### config.mk
export PLATFORM = ihp-sg13g2
export DESIGN_NAME = seg_counter_ctrl
export DESIGN_NICKNAME = d
export VERILOG_FILES = /design/src/rtl/seg_pkg.sv /design/src/rtl/btn_debounce.sv /design/src/rtl/seg_counter_ctrl.sv
export SDC_FILE = /design/constraint.sdc
export NUM_CORES = 1
export LEC_CHECK = 0
export BUFFER_PORTS_ARGS = -buffer_cell sg13g2_buf_2
export CAP_MARGIN = 15
export CORE_MARGIN = 25
export CORE_UTILIZATION = 55
export CTS_BUF_LIST = sg13g2_buf_8
export CTS_CLUSTER_SIZE = 8
export DETAILED_ROUTE_END_ITERATION = 10
export PLACE_DENSITY_LB_ADDON = 0.2
export SYNTH_ARGS = -nofsm -noshare
export SYNTH_HDL_FRONTEND = slang
export SYNTH_HIERARCHICAL = 1
export SYNTH_SLANG_ARGS = --single-unit
### constraint.sdc
create_clock -name clk -period 1.8 [get_ports clk]
set_clock_uncertainty 0.05 [all_clocks]
set_input_delay 0.27 -clock clk [delete_from_list [all_inputs] [get_ports clk]]
set_output_delay 0.27 -clock clk [all_outputs]
set_load 0.05 [all_outputs]
### src/rtl/seg_pkg.sv
// Shared types, segment table and BCD helpers for the two-digit counter.
// Optional feature macro: SEG_AUTO_REPEAT_EN (auto-repeat while held).
package seg_pkg;

   typedef enum logic [1:0] {
      DEB_IDLE,
      DEB_ARMING,
      DEB_HELD,
      DEB_RELEASING
   } deb_state_e;

   localparam logic [6:0] SEG_BLANK = 7'h7F;

   // seg[6:0] = g,f,e,d,c,b,a, active-low
   localparam logic [6:0] SEG_TABLE [10] = '{
      7'h40, 7'h79, 7'h24, 7'h30, 7'h19,
      7'h12, 7'h02, 7'h78, 7'h00, 7'h10
   };

   function automatic logic [6:0] seg_decode(input logic [3:0] d);
      logic [6:0] p;
      p = SEG_BLANK;
      if (d < 4'd10) p = SEG_TABLE[d];
      return p;
   endfunction

   function automatic logic [7:0] bcd_inc(input logic [7:0] v);
      logic [3:0] t;
      logic [3:0] u;
      t = v[7:4];
      u = v[3:0];
      if (u == 4'd9) begin
         u = 4'd0;
         t = (t == 4'd9) ? 4'd0 : t + 4'd1;
      end else begin
         u = u + 4'd1;
      end
      return {t, u};
   endfunction

   function automatic logic [7:0] bcd_dec(input logic [7:0] v);
      logic [3:0] t;
      logic [3:0] u;
      t = v[7:4];
      u = v[3:0];
      if (u == 4'd0) begin
         u = 4'd9;
         t = (t == 4'd0) ? 4'd9 : t - 4'd1;
      end else begin
         u = u - 4'd1;
      end
      return {t, u};
   endfunction

endpackage

### src/rtl/btn_debounce.sv
// Button synchronizer + debounce FSM producing a one-cycle press pulse.
// SEG_AUTO_REPEAT_EN adds periodic extra pulses while the button is held.
module btn_debounce
   import seg_pkg::*;
#(
   parameter int DEB_CYCLES    = 4,
   parameter int REPEAT_CYCLES = 16
) (
   input  logic clk,
   input  logic rst_n,
   input  logic btn,
   output logic press
);

   localparam int DW = $clog2(DEB_CYCLES + 1);
   localparam logic [DW-1:0] DEB_LAST = DW'(DEB_CYCLES - 1);

   logic [1:0]    sync_q;
   logic          lvl;
   deb_state_e    state_q, state_d;
   logic [DW-1:0] cnt_q, cnt_d;
   logic          arm_fire;
   logic          rep_fire;
   logic          press_q, press_d;

   assign lvl = sync_q[1];

   always_comb begin
      state_d  = state_q;
      cnt_d    = cnt_q;
      arm_fire = 1'b0;
      unique case (state_q)
         DEB_IDLE: begin
            if (lvl) begin
               state_d = DEB_ARMING;
               cnt_d   = '0;
            end
         end
         DEB_ARMING: begin
            if (!lvl) begin
               state_d = DEB_IDLE;
            end else if (cnt_q == DEB_LAST) begin
               state_d  = DEB_HELD;
               arm_fire = 1'b1;
            end else begin
               cnt_d = cnt_q + 1'b1;
            end
         end
         DEB_HELD: begin
            if (!lvl) begin
               state_d = DEB_RELEASING;
               cnt_d   = '0;
            end
         end
         DEB_RELEASING: begin
            if (lvl) begin
               state_d = DEB_HELD;
            end else if (cnt_q == DEB_LAST) begin
               state_d = DEB_IDLE;
            end else begin
               cnt_d = cnt_q + 1'b1;
            end
         end
         default: state_d = DEB_IDLE;
      endcase
   end

`ifdef SEG_AUTO_REPEAT_EN
   localparam int RW = $clog2(REPEAT_CYCLES + 1);
   localparam logic [RW-1:0] REP_LAST = RW'(REPEAT_CYCLES - 1);

   logic [RW-1:0] rep_q, rep_d;

   // restarts from zero on every entry to HELD
   always_comb begin
      rep_d    = '0;
      rep_fire = 1'b0;
      if (state_q == DEB_HELD) begin
         if (rep_q == REP_LAST) begin
            rep_fire = 1'b1;
         end else begin
            rep_d = rep_q + 1'b1;
         end
      end
   end

   always_ff @(posedge clk or negedge rst_n) begin
      if (!rst_n) rep_q <= '0;
      else        rep_q <= rep_d;
   end
`else
   assign rep_fire = (REPEAT_CYCLES < 0);
`endif

   assign press_d = arm_fire | rep_fire;
   assign press   = press_q;

   always_ff @(posedge clk or negedge rst_n) begin
      if (!rst_n) begin
         sync_q  <= '0;
         state_q <= DEB_IDLE;
         cnt_q   <= '0;
         press_q <= 1'b0;
      end else begin
         sync_q  <= {sync_q[0], btn};
         state_q <= state_d;
         cnt_q   <= cnt_d;
         press_q <= press_d;
      end
   end

endmodule

### src/rtl/seg_counter_ctrl.sv
// Two-digit BCD up/down counter with debounced buttons and muxed 7-seg.
// SEG_AUTO_REPEAT_EN enables auto-repeat on held buttons.
module seg_counter_ctrl
   import seg_pkg::*;
#(
   parameter int DEB_CYCLES    = 4,
   parameter int SCAN_CYCLES   = 8,
   parameter int REPEAT_CYCLES = 16
) (
   input  logic       clk,
   input  logic       rst_n,
   input  logic       b_up,
   input  logic       b_dn,
   output logic [6:0] seg,
   output logic       dp,
   output logic [1:0] an,
   output logic [7:0] count
);

   localparam int SW = $clog2(SCAN_CYCLES + 1);
   localparam logic [SW-1:0] SCAN_LAST = SW'(SCAN_CYCLES - 1);

   logic          up_p, dn_p;
   logic [7:0]    count_q, count_d;
   logic [SW-1:0] scan_q, scan_d;
   logic          sel_q, sel_d;
   logic [1:0]    an_q, an_d;
   logic [6:0]    seg_q, seg_d;

   btn_debounce #(
      .DEB_CYCLES    (DEB_CYCLES),
      .REPEAT_CYCLES (REPEAT_CYCLES)
   ) u_up (
      .clk   (clk),
      .rst_n (rst_n),
      .btn   (b_up),
      .press (up_p)
   );

   btn_debounce #(
      .DEB_CYCLES    (DEB_CYCLES),
      .REPEAT_CYCLES (REPEAT_CYCLES)
   ) u_dn (
      .clk   (clk),
      .rst_n (rst_n),
      .btn   (b_dn),
      .press (dn_p)
   );

   // simultaneous up and down cancel out
   always_comb begin
      count_d = count_q;
      unique case ({up_p, dn_p})
         2'b10:   count_d = bcd_inc(count_q);
         2'b01:   count_d = bcd_dec(count_q);
         default: count_d = count_q;
      endcase
   end

   // sel=0 drives units (an=10), sel=1 drives tens (an=01)
   always_comb begin
      scan_d = scan_q + 1'b1;
      sel_d  = sel_q;
      if (scan_q == SCAN_LAST) begin
         scan_d = '0;
         sel_d  = ~sel_q;
      end
      an_d  = sel_d ? 2'b01 : 2'b10;
      seg_d = seg_decode(sel_d ? count_q[7:4] : count_q[3:0]);
   end

   always_ff @(posedge clk or negedge rst_n) begin
      if (!rst_n) begin
         count_q <= 8'h00;
         scan_q  <= '0;
         sel_q   <= 1'b0;
         an_q    <= 2'b10;
         seg_q   <= 7'h40;
      end else begin
         count_q <= count_d;
         scan_q  <= scan_d;
         sel_q   <= sel_d;
         an_q    <= an_d;
         seg_q   <= seg_d;
      end
   end

   assign count = count_q;
   assign an    = an_q;
   assign seg   = seg_q;
   assign dp    = 1'b1;

endmodule

## Word level (Yosys, flattened, before mapping)

Memories as Yosys holds them, arrays and structs flattened.
Cells that the tools add are included.

| cells by class | value |
|---|---|
| $add $sub $neg | 7 |
| multiply operators | 0 |
| divide/modulo/power cells | 0 |
| $lt $le $gt $ge | 2 |
| equal/unequal tests | 27 |
| shift-type cells | 0 |
| mux-type cells | 46 |
| bitwise logic cells | 2 |
| reductions and logical operators | 10 |

Operators with widths:

| operator | number |
|---|---|
| 4-bit two-way mux | 8 |
| 3-bit two-way mux | 10 |
| 2-bit two-way mux | 13 |
| 3-bit case mux with 4 select lines | 2 |
| 7-bit two-way mux | 3 |
| 2-bit case mux with 4 select lines | 2 |
| 8-bit case mux with 2 select lines | 1 |
| 4-bit AND reduction | 4 |
| 4-bit by 1-bit adder with 4-bit output (second input constant) | 3 |
| 2-bit != test (second input constant) | 6 |
| 2-bit == test (second input constant) | 5 |
| 4-bit == test (second input constant) | 2 |
| 4-bit zero test | 2 |
| 2-bit by 1-bit != test with 1-bit output (second input constant) | 4 |
| 4-bit by 1-bit subtractor with 4-bit output (second input constant) | 2 |
| 1-bit two-way mux | 7 |
| 3-bit by 1-bit adder with 3-bit output (second input constant) | 2 |
| 2-bit by 1-bit == test with 1-bit output (second input constant) | 3 |
| 3-bit by 2-bit == test with 1-bit output (second input constant) | 2 |
| 3-bit by 1-bit != test with 1-bit output (second input constant) | 2 |
| 3-bit != test (second input constant) | 2 |
| 5-bit >= comparator (second input constant) | 1 |
| 4-bit inverter with 5-bit output | 1 |
| 4-bit by 3-bit == test with 1-bit output (second input constant) | 1 |
| 5 further kinds | 6 |

| storage, ports and cells | value |
|---|---|
| bits in registers | 38 |
| latch bits | 0 |
| RAM bits | 0 |
| memory bits (read-only) | 112 |
| input port bits | 4 |
| output and inout port bits | 18 |
| logic and storage cells | 109 |
| memories kept | 1 |

Memory list:

| memory | words | width | read ports | clocked after memory_dff | write ports | line | text |
|---|---|---|---|---|---|---|---|
| (name not given) | 16 | 7 | 1 | 0 | 0 | seg_pkg.sv:23 | `if (d < 4'd10) p = SEG_TABLE[d];` |

## Depth between registers and ports, before layout

| depth | value |
|---|---|
| word-level depth | 8 |
| depth in mapped cells | 6 |
| mapped depth without buffers | 6 |

## Hierarchy

The synthesis kept the hierarchy.

By module, submodules not included:

| module | times used | cells an instance | area each (um^2) |
|---|---|---|---|
| seg_counter_ctrl | 1 | 162 | 2431.2 |
| btn_debounce | 2 | 26 | 586.1 |

## Worst setup path before layout

Ideal clock, no wire load.

| timing | value |
|---|---|
| path kind | register to register |
| start point | register count_q[3], in the netlist count[3] |
| end point | register count_q[5], in the netlist count[5] |
| library setup time | 122 ps |
| data arrival time | 1038 ps |
| path slack | 590 ps |
| cell stages (with the launch flop) | 7 |
| period minus slack after synthesis | 1210 ps |
| cells stage by stage | dfrbpq_1 > buf_8 > nand2_1 > nor2_1 > o21ai_1 > a21oi_1 > mux2_1 |

| between the ends | value |
|---|---|
| cells in the longest elaborated chain, start to end | 3 |
| elaborated cells between the ends (all ways) | 5 |
| those cells by class | eq/ne (3); reduce/logical (2) |

RTL lines:

| element | line | text |
|---|---|---|
| from (decl) | seg_counter_ctrl.sv:24 | `logic [7:0] count_q, count_d;` |
| from (signal assigned) | seg_counter_ctrl.sv:80 | `count_q <= count_d;` |
| 4-bit == test or 4-bit zero test (tied branches) | seg_pkg.sv:32, seg_pkg.sv:46 |  |
| 2-bit != test (no line) | n/a |  |
| 3-bit AND reduction (no line) * | n/a |  |

Every way passes the cells marked *; elsewhere a longest branch is shown, timed or not.
A chain may end at the register's enable or synchronous reset.

## Final worst setup path

| timing | value |
|---|---|
| start point | register scan_q[0] |
| end point | register seg_q[3], in the netlist seg[3] |

| between the ends | value |
|---|---|
| cells in the longest elaborated chain, start to end | 8 |
| elaborated cells between the ends (all ways) | 9 |
| those cells by class | order compare (1); eq/ne (1); mux (5); bitwise (1); memory (1) |

RTL lines:

| element | line | text |
|---|---|---|
| from (decl) | seg_counter_ctrl.sv:25 | `logic [SW-1:0] scan_q, scan_d;` |
| from (signal assigned) | seg_counter_ctrl.sv:81 | `scan_q <= scan_d;` |
| 4-bit by 3-bit == test with 1-bit output * | seg_counter_ctrl.sv:64 | `if (scan_q == SCAN_LAST) begin` |
| 1-bit two-way mux * | seg_counter_ctrl.sv:64 |  |
| 4-bit two-way mux * | seg_counter_ctrl.sv:69 | `seg_d = seg_decode(sel_d ? count_q[7:4] : count_q[3:0]);` |
| 4-bit inverter with 5-bit output (not written as such) | seg_pkg.sv:23 |  |
| memory read 16 x 7 bit | n/a |  |
| 7-bit two-way mux (not written as such) (2 in a row) | seg_pkg.sv:23 |  |
| 7-bit two-way mux * | seg_pkg.sv:23 |  |
| named net seg_d[3] | seg_counter_ctrl.sv:28 | `logic [6:0] seg_q, seg_d;` |
| to (signal assigned) | seg_counter_ctrl.sv:84 | `seg_q <= seg_d;` |
| to (decl) | seg_counter_ctrl.sv:28 |  |

The timed path passes the listed nets; every way through them passes the cells marked *. The select of a mux whose other input is x is not followed.

==> results.sh <==
export IMPL_outcome="finished, final reports clean"
export IMPL_h_tree_depth=3
export IMPL_core_area_mm2=0.00636
export IMPL_synthTopCellsByCount="37 x dfrbpq_1, 20 x a21oi_1, 19 x nor2_1"
export IMPL_p_per_area_mw_per_mm2=819
export IMPL_viasPerCell=6.08
export IMPL_drv_cap=0
export IMPL_grtUsageTotal=0.0486
export IMPL_synth_cell_types=32
export IMPL_worstPathCellList="nand3_1 > nor2_2 > xnor2_1 > buf_1 > mux2_2 > a221oi_1"
export IMPL_placed_area_mm2=0.00379
export IMPL_syn_nets=218
export IMPL_required_ns=1.78
export IMPL_io_buffers=20
export IMPL_io_pins=22
export IMPL_timing_final_crit_period_ns=1.28
export IMPL_drc=0
export IMPL_slowest_stage="dfrbpq_1"
export IMPL_drv_fanout=0
export IMPL_relSlewSlack=0.886
export IMPL_hpwlAfterDp_mm=4.44
export IMPL_regToRegStartpoint="scan_q[0]"
export IMPL_crit_path_end_kind="flop"
export IMPL_diodes=0
export IMPL_tightest_slew_ns=0.285
export IMPL_cp_endpoint="seg[3]"
export IMPL_critPathMaxFanout=7
export IMPL_fmax_ghz=0.780
export IMPL_fp_dieH_um=131
export IMPL_r2r_slack_ns=0.52
export IMPL_drt_iter0_drc=143
export IMPL_ys_seq_area_frac=0.503
export IMPL_n_tap_cell=0
export IMPL_arrival_ns=1.26
export IMPL_grt_pass1_wl_mm=9.52
export IMPL_root_buffer="buf_8"
export IMPL_hp_class="input port to flop"
export IMPL_worstSetupPathType="flop to flop"
export IMPL_fin_area_mm2=0.00402
export IMPL_power_mw=3.29
export IMPL_setup_viol=0
export IMPL_cp_start_kind="flop"
export IMPL_hold_start="b_dn"
export IMPL_synth_top_cell_by_area="dfrbpq_1"
export IMPL_grt_overflow=0
export IMPL_drive_gt1_frac=0.182
export IMPL_cts_num_sinks=37
export IMPL_dieWidth_um=131
export IMPL_rows=21
export IMPL_detail_route_first_pass_iterations=4
export IMPL_vias=1538
export IMPL_synth_most_common_cell="dfrbpq_1"
export IMPL_slew_viol_final=0
export IMPL_timing_final_crit_share=0.713
export IMPL_fin_setup_tns_ns=0
export IMPL_cp_startpoint="scan_q[0]"
export IMPL_power_static_leakage_nw=171
export IMPL_cts_buffers=9
export IMPL_ir_drop_mv=4.61
export IMPL_antenna_found_initial=0
export IMPL_synth_area_per_cell_um2=16.8
export IMPL_slowest_delay_ns=0.21
export IMPL_final_net_count=256
export IMPL_grt_pass1_vias=1546
export IMPL_syn_inst=214
export IMPL_grt_max_degree=9
export IMPL_ant_nets=0
export IMPL_path_buf_inv=1
export IMPL_yosys_warnings=5
export IMPL_gp_congestion=0.469
export IMPL_start_util=0.566
export IMPL_synth_top_area_frac=0.503
export IMPL_path_clk_slew_ns=0.03
export IMPL_final_hold_viol_count=0
export IMPL_synth_area_leaders="dfrbpq_1 50%, a21oi_1 5.0%, o21ai_1 4.0%, mux2_2 3.9%, nor2_1 3.8%"
export IMPL_worstReg2RegEnd="seg[3]"
export IMPL_worst_r2r_cell_count=6
export IMPL_ctsHoldBuffers=0
export IMPL_path_depth=6
export IMPL_die_area_mm2=0.0171
export IMPL_cts_setup_buffers=0
export IMPL_ys_seq_elements=37
export IMPL_areaGrowthSynthToFinish_pct=11.4
export IMPL_clock_latency_ns=0.17
export IMPL_clk_path_buf_depth=2
export IMPL_cts_resized=0
export IMPL_rsz0062_at_grt="false"
export IMPL_wl_per_cell_um=22.3
export IMPL_syn_area_mm2=0.00360
export IMPL_cts_tree="done"
export IMPL_drt_total_wl_mm=5.64
export IMPL_path_delay_family="flip-flops"
export IMPL_ys_flop_type="dfrbpq_1"
export IMPL_hold_depth=1
[flip-flops by register name, summed over array words and instances, names as in the netlist, 3 cells and up]
signal	cells
u_dn/cnt_q	3
scan_q	4
count	8
seg	7
u_up/cnt_q	3
[worst register-to-register path, stage by stage, from the launching register on]
cell and delay (ns):
dfrbpq_1 0.21, nand3_1 0.12, nor2_2 0.07, xnor2_1 0.15
buf_1 0.19, mux2_2 0.21, a221oi_1 0.14
[cell type report]
class / instances / area, um2
Clock buffer: 9 / 212
Clock inverter: 3 / 16.3
Inverter: 14 / 81.6
Multi-Input combinational cell: 151 / 1570
Timing Repair Buffer: 38 / 312
Fill cell: 327 / 2350
Sequential cell: 37 / 1810
Tie cell: 1 / 7.26
[report_power, final]
part	total, mW	switching (mW)	internal, mW
Sequential	1.59	0.135	1.45
Clock	0.584	0.213	0.371
Combinational	1.12	0.703	0.415
Total	3.29	1.05	2.24
[worst min path at each step]
stage                          end  slack [ns]
global route        u_dn/sync_q[0]        0.13
CTS                 u_dn/sync_q[0]        0.13
global placement    u_up/sync_q[1]        0.14
floorplan           u_dn/sync_q[1]        0.13
detailed placement  u_up/sync_q[1]        0.14
finish              u_dn/sync_q[0]        0.14
[per-stage QoR]
stage	utilization	worst slack (ns)	hold WS, ns	instances
global route	0.631	0.402	0.127	253
finish	0.631	0.517	0.141	253
CTS	0.631	0.520	0.133	253
detailed placement	0.595	0.533	0.139	241
floorplan	-	0.590	0.134	214
global placement	0.595	0.575	0.136	241
[logic make-up (layout without fill, tap and decap cells)]
group                  Yosys count  in the layout  synth area share
other                            1              1           0.00201
buffers and inverters           25             64            0.0584
flip-flops                      37             37             0.503
AO/OA/AOI/OAI                   48             48             0.134
multiplexers                    12             12            0.0639
AND/OR/NAND/NOR                 82             82             0.202
XOR/XNOR                         9              9            0.0363
[cells in the final DEF (no fill, tap or decap), types with 3 or more instances in the layout]
master / count
dfrbpq_1: 37
a21oi_1: 20
buf_2: 20
nor2_1: 19
buf_1: 18
inv_1: 16
o21ai_1: 16
nand2_1: 15
nand2b_1: 10
buf_8: 9
xnor2_1: 8
nor2b_1: 8
mux2_2: 7
nand3_1: 6
nor3_1: 6
and2_1: 6
mux2_1: 5
a21o_1: 4
a221oi_1: 3
a22oi_1: 3
[layer usage]
metal   global-route usage  wire [um]
Metal2               0.131       3230
Metal3              0.0706       2240
Metal4                   0        162
Metal5                   0         18
Power figures use the tool's default switching activity.
